This design was run with a modified .lib file in place of the original IHP SG13G2 PDK's. Gate delays, capacitances and power were changed (see the excerpt below), so these are not the results of the original IHP SG13G2. The PDK's .lef, .gds and wire RC files are unchanged.

File: src/rtl/rf_pkg.sv
// Shared defaults and helpers for the scoreboarded register file.
// Imported by the top level and by the read-port slice.
package rf_pkg;

   localparam int RF_WIDTH = 8;
   localparam int RF_DEPTH = 8;

   // Smallest w such that 2**w >= n; DEPTH is a power of two so this is exact.
   function automatic int rf_clog2(input int n);
      int w;
      w = 0;
      for (int i = 0; i < 31; i++) begin
         if ((1 << i) < n) w = i + 1;
      end
      return w;
   endfunction

endpackage

File: src/rtl/rf_read_port.sv
// One combinational read port: array select, writeback bypass,
// register-0 zeroing and the pending-source hazard flag.
module rf_read_port
   import rf_pkg::*;
#(
   parameter int WIDTH   = RF_WIDTH,
   parameter int DEPTH   = RF_DEPTH,
   parameter int AW      = rf_clog2(RF_DEPTH),
   parameter int R0_ZERO = 0
) (
   input  logic [AW-1:0]    addr,
   input  logic [WIDTH-1:0] regs [DEPTH],
   input  logic [DEPTH-1:0] pend,
   input  logic             wr_en,
   input  logic [AW-1:0]    wr_addr,
   input  logic [WIDTH-1:0] wr_data,
   output logic [WIDTH-1:0] val,
   output logic             busy
);

   logic hit;
   logic is_r0;

   // NOTE: every output of an always_comb gets a value on entry, so no path
   // through the block can leave it unassigned and infer a latch.
   always_comb begin
      hit   = wr_en && (wr_addr == addr);
      is_r0 = (R0_ZERO != 0) && (addr == '0);
      val   = regs[addr];
      busy  = pend[addr];
      if (hit) begin
         val  = wr_data;
         busy = 1'b0;
      end
      // Hard-wired zero beats the bypass: writes to r0 never land anyway.
      if (is_r0) begin
         val  = '0;
         busy = 1'b0;
      end
   end

endmodule

File: src/rtl/regfile_sb.sv
// Flop-based register file with a per-register pending scoreboard,
// same-cycle writeback bypass and an equality / unsigned-less-than comparator.
module regfile_sb
   import rf_pkg::*;
#(
   parameter  int WIDTH   = RF_WIDTH,
   parameter  int DEPTH   = RF_DEPTH,
   parameter  int R0_ZERO = 0,
   localparam int AW      = rf_clog2(DEPTH)
) (
   input  logic             CLK,
   input  logic             RSTn,
   input  logic [AW-1:0]    rd_addr1,
   input  logic [AW-1:0]    rd_addr2,
   output logic [WIDTH-1:0] rd_val1,
   output logic [WIDTH-1:0] rd_val2,
   output logic             cmp_eq,
   output logic             cmp_lt,
   input  logic             wr_en,
   input  logic [AW-1:0]    wr_addr,
   input  logic [WIDTH-1:0] wr_data,
   input  logic             rsv_en,
   input  logic [AW-1:0]    rsv_addr,
   output logic             busy1,
   output logic             busy2,
   output logic             stall,
   output logic             rsv_err
);

   logic [WIDTH-1:0] regs [DEPTH];
   logic [DEPTH-1:0] pend;
   logic [DEPTH-1:0] pend_nxt;
   logic             wr_ok;
   logic             rsv_ok;
   logic             err_hit;

   // Writes and reservations aimed at a hard-wired r0 are dropped here.
   always_comb begin
      wr_ok    = wr_en  && !((R0_ZERO != 0) && (wr_addr  == '0));
      rsv_ok   = rsv_en && !((R0_ZERO != 0) && (rsv_addr == '0));
      err_hit  = rsv_ok && pend[rsv_addr] && !(wr_en && (wr_addr == rsv_addr));
      pend_nxt = pend;
      if (wr_ok)  pend_nxt[wr_addr]  = 1'b0;
      // A new producer supersedes a same-cycle writeback, so set comes last.
      if (rsv_ok) pend_nxt[rsv_addr] = 1'b1;
   end

   // NOTE: sequential state uses non-blocking assignments so every flop
   // samples pre-edge values regardless of statement order.
   // NOTE: the storage array is reset element by element; this is only
   // affordable because it is built from flops rather than a RAM macro.
   always_ff @(posedge CLK) begin
      if (!RSTn) begin
         for (int i = 0; i < DEPTH; i++) regs[i] <= '0;
         pend    <= '0;
         rsv_err <= 1'b0;
      end else begin
         if (wr_ok) regs[wr_addr] <= wr_data;
         pend <= pend_nxt;
         if (err_hit) rsv_err <= 1'b1;
      end
   end

   rf_read_port #(
      .WIDTH  (WIDTH),
      .DEPTH  (DEPTH),
      .AW     (AW),
      .R0_ZERO(R0_ZERO)
   ) u_port1 (
      .addr   (rd_addr1),
      .regs   (regs),
      .pend   (pend),
      .wr_en  (wr_en),
      .wr_addr(wr_addr),
      .wr_data(wr_data),
      .val    (rd_val1),
      .busy   (busy1)
   );

   rf_read_port #(
      .WIDTH  (WIDTH),
      .DEPTH  (DEPTH),
      .AW     (AW),
      .R0_ZERO(R0_ZERO)
   ) u_port2 (
      .addr   (rd_addr2),
      .regs   (regs),
      .pend   (pend),
      .wr_en  (wr_en),
      .wr_addr(wr_addr),
      .wr_data(wr_data),
      .val    (rd_val2),
      .busy   (busy2)
   );

   always_comb begin
      cmp_eq = (rd_val1 == rd_val2);
      cmp_lt = (rd_val1 <  rd_val2);
      stall  = busy1 | busy2;
   end

endmodule

File: config.mk
export PLATFORM = ihp-sg13g2
export DESIGN_NAME = regfile_sb
export DESIGN_NICKNAME = d
export VERILOG_FILES = /design/src/rtl/rf_pkg.sv /design/src/rtl/rf_read_port.sv /design/src/rtl/regfile_sb.sv
export SDC_FILE = /design/constraint.sdc
export NUM_CORES = 1
export LEC_CHECK = 0
export BUFFER_PORTS_ARGS = -buffer_cell sg13g2_buf_2
export CAP_MARGIN = 20
export CORE_MARGIN = 25
export CORE_UTILIZATION = 55
export CTS_BUF_LIST = sg13g2_buf_16
export DETAILED_ROUTE_END_ITERATION = 12
export GPL_ROUTABILITY_DRIVEN = 0
export LIB_FILES = /design/modified/sg13g2_stdcell_typ_1p20V_25C.lib
export PLACE_DENSITY_LB_ADDON = 0.08
export SYNTH_ARGS = -nofsm -noshare
export SYNTH_HDL_FRONTEND = slang
export SYNTH_HIERARCHICAL = 1
export SYNTH_SLANG_ARGS = --single-unit
File: constraint.sdc
create_clock -name CLK -period 3.4 [get_ports CLK]
set_input_delay 0.34 -clock CLK [delete_from_list [all_inputs] [get_ports CLK]]
set_output_delay 0.34 -clock CLK [all_outputs]
set_load 0.005 [all_outputs]
File: ihp-sg13g2_excerpts/config.mk
# From ihp-sg13g2/config.mk (excerpt)
# The design's config.mk overrides what is set with ?=.
export DONT_USE_CELLS += \
sg13g2_lgcp_1 \
sg13g2_sighold \
sg13g2_slgcp_1 \
sg13g2_dfrbp_2
export IO_PLACER_V ?= Metal2
export IO_PLACER_H ?= Metal3
export CORE_MARGIN ?= 17.5
export PLACE_DENSITY ?= 0.65
export MIN_ROUTING_LAYER    ?= Metal2
export MAX_ROUTING_LAYER    ?= Metal5
File: ihp-sg13g2_excerpts/tech.lef
# From ihp-sg13g2/lef/sg13g2_tech.lef (excerpt)
LAYER Metal1
  TYPE ROUTING ;
  DIRECTION HORIZONTAL ;
  PITCH 0.42 ;
  WIDTH 0.16 ;
END Metal1
LAYER Metal2
  TYPE ROUTING ;
  DIRECTION VERTICAL ;
  PITCH 0.48 ;
  WIDTH 0.20 ;
END Metal2
LAYER Metal3
  TYPE ROUTING ;
  DIRECTION HORIZONTAL ;
  PITCH 0.42 ;
  WIDTH 0.20 ;
END Metal3
LAYER Metal4
  TYPE ROUTING ;
  DIRECTION VERTICAL ;
  PITCH 0.48 ;
  WIDTH 0.20 ;
END Metal4
LAYER Metal5
  TYPE ROUTING ;
  DIRECTION HORIZONTAL ;
  PITCH 0.42 ;
  WIDTH 0.20 ;
END Metal5
# From ihp-sg13g2/lef/sg13g2_stdcell.lef (excerpt)
SITE CoreSite
  CLASS CORE ;
  SIZE 0.48 BY 3.78 ;
END CoreSite
File: ihp-sg13g2_excerpts/setRC.tcl
# From ihp-sg13g2/setRC.tcl (excerpt)
# Resistance in kohm and capacitance in pF, per um of wire. Final timing uses extracted values instead.
set_layer_rc -layer Metal2 -resistance 2.53519E-03 -capacitance 1.69121E-04
set_layer_rc -layer Metal3 -resistance 1.54329E-03 -capacitance 1.82832E-04
set_layer_rc -layer Metal4 -resistance 6.31424E-04 -capacitance 1.66454E-04
set_layer_rc -layer Metal5 -resistance 6.84051E-04 -capacitance 8.57431E-05
set_wire_rc -signal -resistance 2.07259E-03 -capacitance 1.73072E-04
set_wire_rc -clock -resistance 2.48603E-03 -capacitance 1.44812E-04
File: ihp-sg13g2_excerpts/modified/cells.lib
/* modified .lib: these are not the original PDK's values */
/* An excerpt, not the whole library; the values are the modified ones that the flow read. Cells:
   for some kinds of gate, the type with the most total area after synthesis (run 1). Some cells of
   the worst setup path after synthesis (run 1) are included. Some of that path's arcs have their
   delay table, with only the index points near the path's slews and loads. Of an arc's conditions,
   only those that set its delay on the path are kept. Further tables are examples, with their first
   few index points only. Everything else is left out. */
/* /design/modified/sg13g2_stdcell_typ_1p20V_25C.lib (modified) */
library (sg13g2_stdcell_typ_1p20V_25C) {
  delay_model : table_lookup;
  capacitive_load_unit (1,pf);
  leakage_power_unit : "1pW";
  time_unit : "1ns";
  voltage_unit : "1V";
  nom_voltage : 1.2;
  power_lut_template (POWER_7x7ds1) {
    variable_1 : input_transition_time;
    variable_2 : total_output_net_capacitance;
  }
  lu_table_template (TIMING_DELAY_7x7ds1) {
    variable_1 : input_net_transition;
    variable_2 : total_output_net_capacitance;
  }
  power_lut_template (passive_POWER_7x1ds1) {
    variable_1 : input_transition_time;
  }
  cell (sg13g2_a221oi_1) {
    area : 14.5152;
    pin (Y) {
      direction : "output";
      function : "!((A1*A2)+(B1*B2)+C1)";
      timing () {
        related_pin : "B1";
        timing_sense : negative_unate;
        timing_type : combinational;
        when : "(A1 * !A2 * B2 * !C1)";
        cell_rise (TIMING_DELAY_7x7ds1) {
          index_1 ("0.0186, 0.0966, 0.174");
          index_2 ("0.001, 0.0234");
          values ( \
            "0.0973443, 0.302157", \
            "0.124547, 0.332469", \
            "0.144418, 0.358955" \
          );
        }
      }
    }
    pin (A1) {
      direction : "input";
      capacitance : 0.00311488;
    }
    pin (A2) {
      direction : "input";
      capacitance : 0.00315259;
    }
    pin (B1) {
      direction : "input";
      capacitance : 0.00307076;
    }
    pin (B2) {
      direction : "input";
      capacitance : 0.00317162;
    }
    pin (C1) {
      direction : "input";
      capacitance : 0.0029987;
    }
  }
  cell (sg13g2_a22oi_1) {
    area : 10.8486;
    cell_leakage_power : 206.909;
    pin (Y) {
      direction : "output";
      function : "!((A1*A2)+(B1*B2))";
    }
    pin (A1) {
      direction : "input";
      capacitance : 0.00325879;
    }
    pin (A2) {
      direction : "input";
      capacitance : 0.00325047;
    }
    pin (B1) {
      direction : "input";
      capacitance : 0.00318976;
    }
    pin (B2) {
      direction : "input";
      capacitance : 0.00316616;
    }
  }
  cell (sg13g2_and2_1) {
    area : 9.072;
    cell_leakage_power : 277.972;
    pin (X) {
      direction : "output";
      function : "(A*B)";
      timing () {
        related_pin : "A";
        timing_sense : positive_unate;
        timing_type : combinational;
        cell_rise (TIMING_DELAY_7x7ds1) {
          index_1 ("0.0186, 0.0966, 0.174");
          index_2 ("0.001, 0.0234, 0.039");
          values ( \
            "0.0464082, 0.0945574, 0.125149", \
            "0.068941, 0.117772, 0.14831", \
            "0.0837277, 0.133136, 0.163834" \
          );
        }
      }
      internal_power () {
        related_pin : "B";
        rise_power (POWER_7x7ds1) {
          index_1 ("0.0186, 0.0966");
          index_2 ("0.001, 0.0234, 0.039");
          values ( \
            "0.00810521, 0.00852266, 0.0085251", \
            "0.00784949, 0.00822319, 0.00832311" \
          );
        }
      }
    }
    pin (A) {
      direction : "input";
      capacitance : 0.0031782;
    }
    pin (B) {
      direction : "input";
      capacitance : 0.00317015;
    }
  }
  cell (sg13g2_buf_8) {
    area : 23.5872;
    cell_leakage_power : 983.62;
    pin (X) {
      direction : "output";
      function : "A";
      timing () {
        related_pin : "A";
        timing_sense : positive_unate;
        timing_type : combinational;
        cell_rise (TIMING_DELAY_7x7ds1) {
          index_1 ("0.0186, 0.0966");
          index_2 ("0.001, 0.1872");
          values ( \
            "0.0664858, 0.153166", \
            "0.111477, 0.199557" \
          );
        }
      }
    }
    pin (A) {
      direction : "input";
      capacitance : 0.00959367;
    }
  }
  cell (sg13g2_dfrbpq_1) {
    area : 48.9888;
    cell_leakage_power : 908.718;
    pin (Q) {
      direction : "output";
      function : "IQ";
      timing () {
        related_pin : "CLK";
        timing_sense : non_unate;
        timing_type : rising_edge;
        cell_rise (TIMING_DELAY_7x7ds1) {
          index_1 ("0.0186, 0.0966");
          index_2 ("0.001, 0.0234, 0.039");
          values ( \
            "0.178196, 0.252574, 0.301954", \
            "0.221027, 0.29606, 0.345573" \
          );
        }
      }
    }
    pin (CLK) {
      direction : "input";
      capacitance : 0.00304665;
      internal_power () {
        rise_power (passive_POWER_7x1ds1) {
          index_1 ("0.0186, 0.0966");
          values ( \
            "0.0117096, 0.0113001" \
          );
        }
      }
    }
    pin (D) {
      direction : "input";
      capacitance : 0.00156158;
    }
    pin (RESET_B) {
      direction : "input";
      capacitance : 0.00559533;
    }
    ff (IQ,IQN) {
      clear : "RESET_B'";
      clocked_on : "CLK";
      next_state : "D";
    }
  }
  cell (sg13g2_inv_1) {
    area : 5.4432;
    cell_leakage_power : 98.285;
    pin (Y) {
      direction : "output";
      function : "!(A)";
      timing () {
        related_pin : "A";
        timing_sense : negative_unate;
        timing_type : combinational;
        cell_rise (TIMING_DELAY_7x7ds1) {
          index_1 ("0.0186, 0.0966, 0.174");
          index_2 ("0.001, 0.0234, 0.039");
          values ( \
            "0.0152179, 0.0628237, 0.0948214", \
            "0.0294767, 0.0942605, 0.127533", \
            "0.0365999, 0.119162, 0.156315" \
          );
        }
      }
    }
    pin (A) {
      direction : "input";
      capacitance : 0.00301082;
    }
  }
  cell (sg13g2_mux2_1) {
    area : 18.144;
    cell_leakage_power : 384.289;
    pin (X) {
      direction : "output";
      function : "(!S*A0)+(S*A1)";
      timing () {
        related_pin : "S";
        timing_sense : negative_unate;
        timing_type : combinational;
        when : "(A0 * !A1)";
        cell_rise (TIMING_DELAY_7x7ds1) {
          index_1 ("0.0186, 0.0966");
          index_2 ("0.001, 0.0234, 0.039");
          values ( \
            "0.0959165, 0.153387, 0.189644", \
            "0.123556, 0.181113, 0.217382" \
          );
        }
      }
      internal_power () {
        related_pin : "S";
        rise_power (POWER_7x7ds1) {
          index_1 ("0.0186, 0.0966, 0.174");
          index_2 ("0.001, 0.0234");
          values ( \
            "0.00662604, 0.00690388", \
            "0.00655936, 0.00682311", \
            "0.00653659, 0.00674865" \
          );
        }
      }
    }
    pin (A0) {
      direction : "input";
      capacitance : 0.00333666;
    }
    pin (A1) {
      direction : "input";
      capacitance : 0.00346153;
    }
    pin (S) {
      direction : "input";
      capacitance : 0.00606037;
    }
  }
  cell (sg13g2_nand2b_1) {
    area : 9.072;
    cell_leakage_power : 311.256;
    pin (Y) {
      direction : "output";
      function : "!(!A_N*B)";
    }
    pin (A_N) {
      direction : "input";
      capacitance : 0.00217491;
    }
    pin (B) {
      direction : "input";
      capacitance : 0.00293461;
    }
  }
  cell (sg13g2_nand4_1) {
    area : 10.8864;
    pin (Y) {
      direction : "output";
      function : "!(A*B*C*D)";
      timing () {
        related_pin : "D";
        timing_sense : negative_unate;
        timing_type : combinational;
        cell_fall (TIMING_DELAY_7x7ds1) {
          index_1 ("0.0186, 0.0966");
          index_2 ("0.001, 0.0234");
          values ( \
            "0.0696833, 0.219148", \
            "0.091387, 0.243587" \
          );
        }
      }
    }
    pin (A) {
      direction : "input";
      capacitance : 0.0027849;
    }
    pin (B) {
      direction : "input";
      capacitance : 0.00292003;
    }
    pin (C) {
      direction : "input";
      capacitance : 0.0029382;
    }
    pin (D) {
      direction : "input";
      capacitance : 0.00290936;
    }
  }
  cell (sg13g2_nor2b_1) {
    area : 9.072;
    cell_leakage_power : 190.177;
    pin (Y) {
      direction : "output";
      function : "!(A+!B_N)";
      timing () {
        related_pin : "B_N";
        timing_sense : positive_unate;
        timing_type : combinational;
        cell_rise (TIMING_DELAY_7x7ds1) {
          index_1 ("0.0186, 0.0966");
          index_2 ("0.001, 0.0234");
          values ( \
            "0.069015, 0.195071", \
            "0.101212, 0.227506" \
          );
        }
      }
    }
    pin (A) {
      direction : "input";
      capacitance : 0.00344971;
    }
    pin (B_N) {
      direction : "input";
      capacitance : 0.0026738;
    }
  }
  cell (sg13g2_o21ai_1) {
    area : 9.072;
    cell_leakage_power : 257.079;
    pin (Y) {
      direction : "output";
      function : "!((A1+A2)*B1)";
      timing () {
        related_pin : "B1";
        timing_sense : negative_unate;
        timing_type : combinational;
        when : "(!A1 * A2)";
        cell_fall (TIMING_DELAY_7x7ds1) {
          index_1 ("0.0186, 0.0966, 0.174");
          index_2 ("0.001, 0.0234");
          values ( \
            "0.0381656, 0.156776", \
            "0.0641484, 0.206131", \
            "0.0779456, 0.248323" \
          );
        }
      }
    }
    pin (A1) {
      direction : "input";
      capacitance : 0.00286582;
    }
    pin (A2) {
      direction : "input";
      capacitance : 0.00283951;
    }
    pin (B1) {
      direction : "input";
      capacitance : 0.00272819;
    }
  }
  cell (sg13g2_or2_1) {
    area : 9.072;
    cell_leakage_power : 157.406;
    pin (X) {
      direction : "output";
      function : "(A+B)";
      timing () {
        related_pin : "A";
        timing_sense : positive_unate;
        timing_type : combinational;
        cell_rise (TIMING_DELAY_7x7ds1) {
          index_1 ("0.0186, 0.0966, 0.174");
          index_2 ("0.001, 0.0234, 0.039");
          values ( \
            "0.0450934, 0.0978728, 0.132619", \
            "0.0748243, 0.128022, 0.162811", \
            "0.0939976, 0.147891, 0.182647" \
          );
        }
      }
    }
    pin (A) {
      direction : "input";
      capacitance : 0.00320937;
    }
    pin (B) {
      direction : "input";
      capacitance : 0.00298626;
    }
  }
  cell (sg13g2_tiehi) {
    area : 7.2576;
    cell_leakage_power : 135.294;
    pin (L_HI) {
      direction : "output";
      function : "1";
    }
  }
  cell (sg13g2_xnor2_1) {
    area : 14.5152;
    cell_leakage_power : 500.551;
    pin (Y) {
      direction : "output";
      function : "!(A^B)";
      timing () {
        related_pin : "A";
        timing_sense : positive_unate;
        timing_type : combinational;
        when : "B";
        cell_rise (TIMING_DELAY_7x7ds1) {
          index_1 ("0.0186, 0.0966");
          index_2 ("0.001, 0.0234, 0.039");
          values ( \
            "0.0758418, 0.146539, 0.191528", \
            "0.108066, 0.179788, 0.224999" \
          );
        }
      }
    }
    pin (A) {
      direction : "input";
      capacitance : 0.00601532;
    }
    pin (B) {
      direction : "input";
      capacitance : 0.00544449;
    }
  }
}
Results with the modified .lib:
* The excerpt's cells in the synthesized netlist (run 1)
** Cells by type
- dfrbpq_1 :: number 73, total area 3576.2 um2
- mux2_1 :: number 98, total area 1778.1 um2
- and2_1 :: number 68, total area 616.9 um2
- xnor2_1 :: number 14, total area 203.2 um2
- buf_8 :: number 8, total area 188.7 um2
- nor2b_1 :: number 19, total area 172.4 um2
- a22oi_1 :: number 9, total area 97.6 um2
- nand2b_1 :: number 9, total area 81.6 um2
- nand4_1 :: number 7, total area 76.2 um2
- o21ai_1 :: number 8, total area 72.6 um2
- inv_1 :: number 7, total area 38.1 um2
- a221oi_1 :: number 2, total area 29.0 um2
- or2_1 :: number 1, total area 9.1 um2
- tiehi :: number 1, total area 7.3 um2
- other types (13) :: number 79, total area 1932.3 um2
- all cells :: number 403, total area 8879.3 um2

* Worst setup path after synthesis (run 1), arc by arc
OpenSTA, ideal clock, no wires.
** Launch
- Path type :: input to output
- Input arrival :: 0.3400 ns
** Arc by arc
- buf_8 :: pins A -> X, transitions rise -> rise, input slew 0.0000 ns, fanout 10, load 0.0591 pF, cell delay 0.0827 ns
- xnor2_1 :: pins A -> Y, transitions rise -> rise, input slew 0.0497 ns, fanout 1, load 0.0030 pF, cell delay 0.0951 ns
- nand4_1 :: pins D -> Y, transitions rise -> fall, input slew 0.0603 ns, fanout 1, load 0.0040 pF, cell delay 0.1013 ns
- buf_4 :: pins A -> X, transitions fall -> fall, input slew 0.0722 ns, fanout 9, load 0.0512 pF, cell delay 0.1468 ns
- mux2_1 :: pins S -> X, transitions fall -> rise, input slew 0.0643 ns, fanout 3, load 0.0132 pF, cell delay 0.1434 ns
- nor2b_1 :: pins B_N -> Y, transitions rise -> rise, input slew 0.0577 ns, fanout 2, load 0.0068 pF, cell delay 0.1177 ns
- a21oi_1 :: pins A2 -> Y, transitions rise -> fall, input slew 0.0770 ns, fanout 1, load 0.0027 pF, cell delay 0.0743 ns
- o21ai_1 :: pins A2 -> Y, transitions fall -> rise, input slew 0.0436 ns, fanout 1, load 0.0028 pF, cell delay 0.1010 ns
- o21ai_1 :: pins B1 -> Y, transitions rise -> fall, input slew 0.0852 ns, fanout 1, load 0.0031 pF, cell delay 0.0732 ns
- a221oi_1 :: pins B1 -> Y, transitions fall -> rise, input slew 0.0536 ns, fanout 1, load 0.0050 pF, cell delay 0.1464 ns
** End of the path
- Arrival :: 1.4219 ns
- Required time :: 3.0600 ns
- Slack :: 1.6381 ns

Results with the modified .lib:
==> out/qor.csv, run 1 <==
stage;metric;value;unit
status;outcome;complete, but fails checks;
status;failed_checks;max-fanout violations;
setup_path;cp.arrival;2.23;ns
setup_path;timing_worst_setup_path_type;in -> out;
setup_path;crit_fanout;8;
timing;timing_hold_violations_final;0;
yosys;synth.lib_cells_used.distinct;27;
clocking;cts.repair.resized;0;
yosys;yosys_warns;5;
yosys;synth.yosys.seq_area_share;0.4028;
clocking;cts_root_cell;buf_16;
yosys;combined_area_of_all_synthesized_cells;8880;sq um
final_layout;post_route_non_filler_standard_cell_count;555;
clocking;clock_sinks;73;
hold_path;min_path_cells;2;
global_route;grt_max_degree;17;
place;postPlaceCellArea;9546;sq um
die;overall_die_width;177.1;um
drt;drt-initial-drc-count;155;
timing;finalHoldWorstSlack;0.2748;ns
place;io_buffers;45;
clocking;postCtsHoldBufs;0;
flow_run;max-cap-violations;0;
final_layout;drive_gt1_frac;0.1171;
drt;drt-vias-per-instance;6.072;
final_layout;n_antenna_cell;0;
die;design.core.area;15750;sq um
final_layout;area_growth;16.61;%
timing;finalSetupTns;0;ns
timing;fanout_violations;1;
global_route;gr-total-overflow;0;
drt;wl_cell;31.06;um
timing;finalClockSkew;0.001989;ns
timing;post-route-min-period;2.565;ns
clocking;h-tree-depth;4;
setup_path;r2r-end;rsv_err$_SDFFE_PN0P_;
drt;route.final.wire_length;17.24;mm
timing;layout_setup_ws;0.8350;ns
setup_path;worstSetupStartpointType;input pin;
timing;tightestPinTransition;0.5855;ns
global_route;first_global_vias;3630;
setup_path;r2r_start;pend[2]$_SDFF_PN0_;
timing;worst_slew_margin_rel;0.7665;
clocking;tritoncts;done;
die;die_height;177.1;um
timing;timing_max_transition_violations_final;0;
yosys;synthesis.area_per_instance;22.03;sq um
drt;drc_errors;0;
global_route;grt.total_usage;0.07690;
place;cell_count_post_placement;531;
timing;timing.final.crit_share;0.7544;
clocking;worst_setup_hold_path_clk_slew;0.03;ns
clocking;cts_post_setup_buffers_inserted;0;
pwr;static-leakage-power;0.8498;uW
setup_path;setup.reg_to_reg.worst_slack;2.47;ns
final_layout;finalInstanceArea;10350;sq um
drt;detailedRoute.firstPassIterationCount;4;
clocking;clk-insertion-delay-late;0.26;ns
hold_path;startpoint_of_the_tightest_hold_check_path;RSTn;
yosys;synthCells;403;
die;initial_core_util;0.5639;
die;tapCellCount;0;
timing;fmax;389.9;MHz
final_layout;num-nets-final;574;
pwr;ir_drop;4.075;mV
timing;finalSetupViolCount;0;
final_layout;layout_commonest_cell;mux2_1;
final_layout;mostFrequentLayoutCells;98 x mux2_1, 73 x dfrbpq_1, 73 x tiehi;
setup_path;critical_path.endpoint_type;output port;
yosys;yosys_register_bits;73;
die;die-area;31350;sq um
die;top_level_ports;46;
clocking;cts_inserted_buffers;17;
clocking;cts-root-to-sink-buffers;2;
drt;antenna_violating_nets_post_route;0;
drt;vias;3370;
setup_path;worst_ep_required_time;3.06;ns
place;post-dp-hpwl;13.16;mm
place;dp_worst_setup_slack;0.8629;ns
setup_path;worst_r2r_path_depth;5;
timing;unrepaired_setup_endpoints_after_global_routing;no;
die;placementRows;33;
hold_path;worstHoldPathType;in -> reg;
global_route;wire_length_of_the_first_global_routing_pass;26.49;mm
hold_path;hold_path_end;pend[5]$_SDFF_PN0_;
pwr;powerDensity;226.1;nW/um^2
global_route;grt_antenna_before_repair;0;
==> final cells by class <==
cell class / count / area [sq um]
clock buffers: 17 / 771.1
clock inverters: 7 / 38.10
inverters: 7 / 38.10
repair buffers: 85 / 698.5
tie cells: 73 / 529.8
fillers: 758 / 5392
multi-input cells: 293 / 4703
flip-flops and latches: 73 / 3576
==> how the worst max path moves through the flow <==
stage / to / slack [ns] / depth (start not counted) / start
2_1_floorplan: cmp_lt / 1.64 / 10 / rd_addr2[0]
3_3_place_gp: cmp_lt / 0.92 / 10 / rd_addr1[2]
3_5_place_dp: cmp_lt / 0.86 / 10 / rd_addr1[2]
4_1_cts: cmp_lt / 0.86 / 10 / rd_addr1[2]
5_1_grt: cmp_lt / 0.76 / 10 / rd_addr1[2]
6_report: cmp_lt / 0.83 / 10 / rd_addr1[2]
==> Yosys cell counts <==
master,n,area share
mux4_1,36,0.15
a21o_1,1,0.0014
dfrbpq_1,73,0.40
buf_16,4,0.020
nand2b_1,9,0.0092
nand3_1,2,0.0020
nor2b_2,3,0.0043
mux2_1,98,0.20
a21oi_1,1,0.0010
buf_2,2,0.0020
a221oi_1,2,0.0033
nor2_1,5,0.0041
nor3_1,1,0.0010
inv_1,7,0.0043
tiehi,1,0.00082
a22oi_1,9,0.011
and2_1,68,0.069
nand2_1,8,0.0065
o21ai_1,8,0.0082
or2_1,1,0.0010
xnor2_1,14,0.023
buf_1,7,0.0057
buf_8,8,0.021
buf_4,8,0.013
nor2b_1,19,0.019
and3_1,1,0.0014
nand4_1,7,0.0086
==> critical path, stage by stage <==
cell and delay [ns]:
buf_2 0.20, buf_1 0.53, mux4_1 0.30, mux2_1 0.12, mux2_1 0.12, nand2b_1 0.06, nand4_1 0.16, a221oi_1 0.14
a221oi_1 0.11, buf_2 0.13
==> layer usage <==
layer | wire (um) | track usage | vias to the layer above
Metal1 | - | - | 1777
Metal2 | 9159 | 0.1948 | 1547
Metal3 | 7681 | 0.1210 | 46
Metal5 | 0 | 0 | -
Metal4 | 397 | 0 | 0
==> per-stage QoR <==
step	total power, uW	util
after CTS	2354	0.6576
after global routing	2410	0.6576
after global placement	1491	0.6062
after floorplan	1437	-
final	2341	0.6576
after detailed placement	1494	0.6062
==> report_power, final <==
group / switching, uW / total, uW / internal [uW]
clock: 331 / 858 / 526
sequential: 11.2 / 1270 / 1260
combinational: 113 / 214 / 101
total: 455 / 2340 / 1880
==> registers in the layout (all words and copies together) (netlist names) <==
signal,count
regs,64
pend,8
rsv_err,1
==> logic make-up (layout without fill, tap and decap cells) <==
logic type                count (synthesis)  after routing  synth area share
AOI/OAI and AO/OA                        21             21           0.02489
xor gates and xnor gates                 14             14           0.02289
buffers and inverters                    36            116           0.06682
DFF                                      73             73            0.4028
muxes                                   134            134            0.3547
other                                     1             73         0.0008174
and+or+nand+nor                         124            124            0.1271
No activity file was read; power rests on OpenSTA's default activity.
==> run 2: changes to the inputs <==
==> constraint.sdc (replaced) <==
create_clock -name CLK -period 2.5 [get_ports CLK]
set_input_delay 0.25 -clock CLK [delete_from_list [all_inputs] [get_ports CLK]]
set_output_delay 0.25 -clock CLK [all_outputs]
set_load 0.005 [all_outputs]
Results with the modified .lib:
==> run 2 against run 1 <==
Against the previous run:
- the flow still finishes with violations (max-fanout violations)
- non-clock buffer count is 3 higher
- utilization is 0.21 points higher
- final area is 0.31% higher
- sequential power is 36% higher
- highest routed layer is now Metal5
- sequential cell count stayed put
==> out/qor.csv, run 2 (synthesized netlist as in run 1, its figures left out) <==
stage;metric;value;unit
final_layout;largest_registers;regs x64, pend x8, rsv_err x1;
die;initial_core_util;0.5639;
timing;tightestPinTransition;0.4791;ns
final_layout;mostFrequentLayoutCells;98 x mux2_1, 73 x dfrbpq_1, 73 x tiehi;
global_route;grt.total_usage;0.07640;
clocking;cts_root_cell;buf_16;
setup_path;worstPathCellList;buf_2, buf_1, mux4_1, mux2_1, mux2_1, xnor2_1, nand4_1, a221oi_1, a221oi_1, buf_2;
die;overall_die_width;177.1;um
drt;antenna_violating_nets_post_route;0;
clocking;h-tree-depth;4;
timing;finalClockSkew;0.003009;ns
flow_run;max-cap-violations;0;
die;die_height;177.1;um
clocking;cts_post_setup_buffers_inserted;0;
setup_path;crit_fanout;6;
timing;finalSetupTns;0;ns
place;post-dp-hpwl;13.19;mm
timing;timing_hold_violations_final;0;
die;top_level_ports;46;
place;dp_worst_setup_slack;0.3282;ns
drt;route.final.wire_length;17.25;mm
setup_path;critical_path.endpoint_type;output port;
global_route;grt_max_degree;17;
global_route;wire_length_of_the_first_global_routing_pass;26.27;mm
pwr;total_power;3182;uW
setup_path;timing_worst_setup_path_type;in -> out;
pwr;intPower;2564;uW
die;placementRows;33;
pwr;switchingPower;617.1;uW
final_layout;registers.top_by_ff_count;regs;
timing;fanout_violations;1;
timing;timing.final.crit_share;0.8782;
drt;drt-initial-drc-count;194;
clocking;clk-insertion-delay-late;0.27;ns
pwr;p_sw_frac;0.1940;
final_layout;area_growth;16.98;%
hold_path;startpoint_of_the_tightest_hold_check_path;RSTn;
setup_path;cp.arrival;1.95;ns
pwr;powerDensity;306.3;nW/um^2
final_layout;max_ffs_per_register;64;
status;outcome;complete, but fails checks;
setup_path;cpPeakStageDelay;0.40;ns
timing;finalSetupViolCount;0;
pwr;power_frac_clock;0.366;
hold_path;min_path_cells;2;
drt;detailedRoute.firstPassIterationCount;4;
setup_path;worst_ep_required_time;2.25;ns
pwr;power.sequential.fraction;0.543;
final_layout;drive_gt1_frac;0.1272;
timing;post-route-min-period;2.195;ns
timing;fmax;455.5;MHz
timing;finalHoldWorstSlack;0.1937;ns
timing;timing_max_transition_violations_final;0;
setup_path;critical_path.n_buffers_inverters;3;
global_route;grt_antenna_before_repair;0;
setup_path;worstSetupStartpointType;input pin;
pwr;static-leakage-power;0.8407;uW
global_route;first_global_vias;3567;
final_layout;layout_commonest_cell;mux2_1;
setup_path;r2r-end;rsv_err$_SDFFE_PN0P_;
die;die-area;31350;sq um
pwr;comb_power_share;0.091;
setup_path;setup.reg_to_reg.worst_slack;1.58;ns
setup_path;critical_path.top_delay_family;buffers and inverters;
setup_path;worst_r2r_path_depth;5;
clocking;cts.repair.resized;0;
die;design.core.area;15750;sq um
setup_path;r2r_start;pend[2]$_SDFF_PN0_;
place;io_buffers;45;
drt;vias;3447;
pwr;ir_drop;3.951;mV
hold_path;hold_path_end;pend[1]$_SDFF_PN0_;
clocking;worst_setup_hold_path_clk_slew;0.03;ns
final_layout;fillers;768;
clocking;clock_sinks;73;
clocking;cts_inserted_buffers;17;
drt;drt-vias-per-instance;6.177;
timing;unrepaired_setup_endpoints_after_global_routing;no;
clocking;cts-root-to-sink-buffers;2;
final_layout;n_antenna_cell;0;
clocking;postCtsHoldBufs;0;
die;tapCellCount;0;
timing;worst_slew_margin_rel;0.8089;
drt;drc_errors;0;
global_route;gr-total-overflow;0;
hold_path;worstHoldPathType;in -> reg;
drt;wl_cell;30.91;um
status;failed_checks;max-fanout violations;
final_layout;num-nets-final;577;
timing;layout_setup_ws;0.3045;ns
clocking;tritoncts;done;
setup_path;cp_slowest_cell;buf_1;
## run 2: changes by cell type in the layout (fill, tap and decap cells not counted)
cell,delta
buf_2,+6
buf_1,-3
## run 2: layout make-up
cell class              instances  area (sq um)  share of cell area
repair buffers                 88         731.2             0.07039
multi-input cells             293          4703              0.4528
tie cells                      73         529.8             0.05100
clock inverters                 7         38.10            0.003668
flip-flops and latches         73          3576              0.3443
clock buffers                  17         771.1             0.07424
inverters                       7         38.10            0.003668
## run 2: through the flow
stage                       util  instances  area [sq um]
after global placement    0.6083        534          9578
final                     0.6596        558         10390
after global routing      0.6596        558         10390
after detailed placement  0.6083        534          9578
after floorplan                -        475          9402
after CTS                 0.6596        558         10390
## run 2: worst reg2reg max path, stage by stage (launching register included)
cell and delay (ns):
dfrbpq_1 0.26, nor2_1 0.06, a22oi_1 0.10, nand4_1 0.10
a21o_1 0.13, o21ai_1 0.11
## run 2: worst max-delay path by stage
stage,from,endpoint,slack (ns),depth (start not counted)
floorplan,rd_addr2[0],cmp_lt,0.92,10
global placement,rd_addr2[2],cmp_lt,0.38,11
finish,rd_addr2[2],cmp_lt,0.30,10
detailed placement,rd_addr2[2],cmp_lt,0.33,10
global route,rd_addr2[2],cmp_lt,0.18,10
CTS,rd_addr2[2],cmp_lt,0.32,10
## run 2: per-layer routing
layer | up-vias | routed length [um] | GRT usage
Metal1 | 1781 | - | -
Metal2 | 1588 | 9395 | 0.1971
Metal3 | 76 | 7478 | 0.1174
Metal4 | 2 | 372 | 0
Metal5 | - | 3 | 0
## run 2: power by group through the flow
stage | logic, uW | clock network (uW) | registers, uW
5_1_grt | 316 | 1220 | 1730
6_report | 290 | 1160 | 1730
3_3_place_gp | 284 | 0 | 1740
2_1_floorplan | 217 | 0 | 1740
3_5_place_dp | 287 | 0 | 1740
4_1_cts | 289 | 1170 | 1730
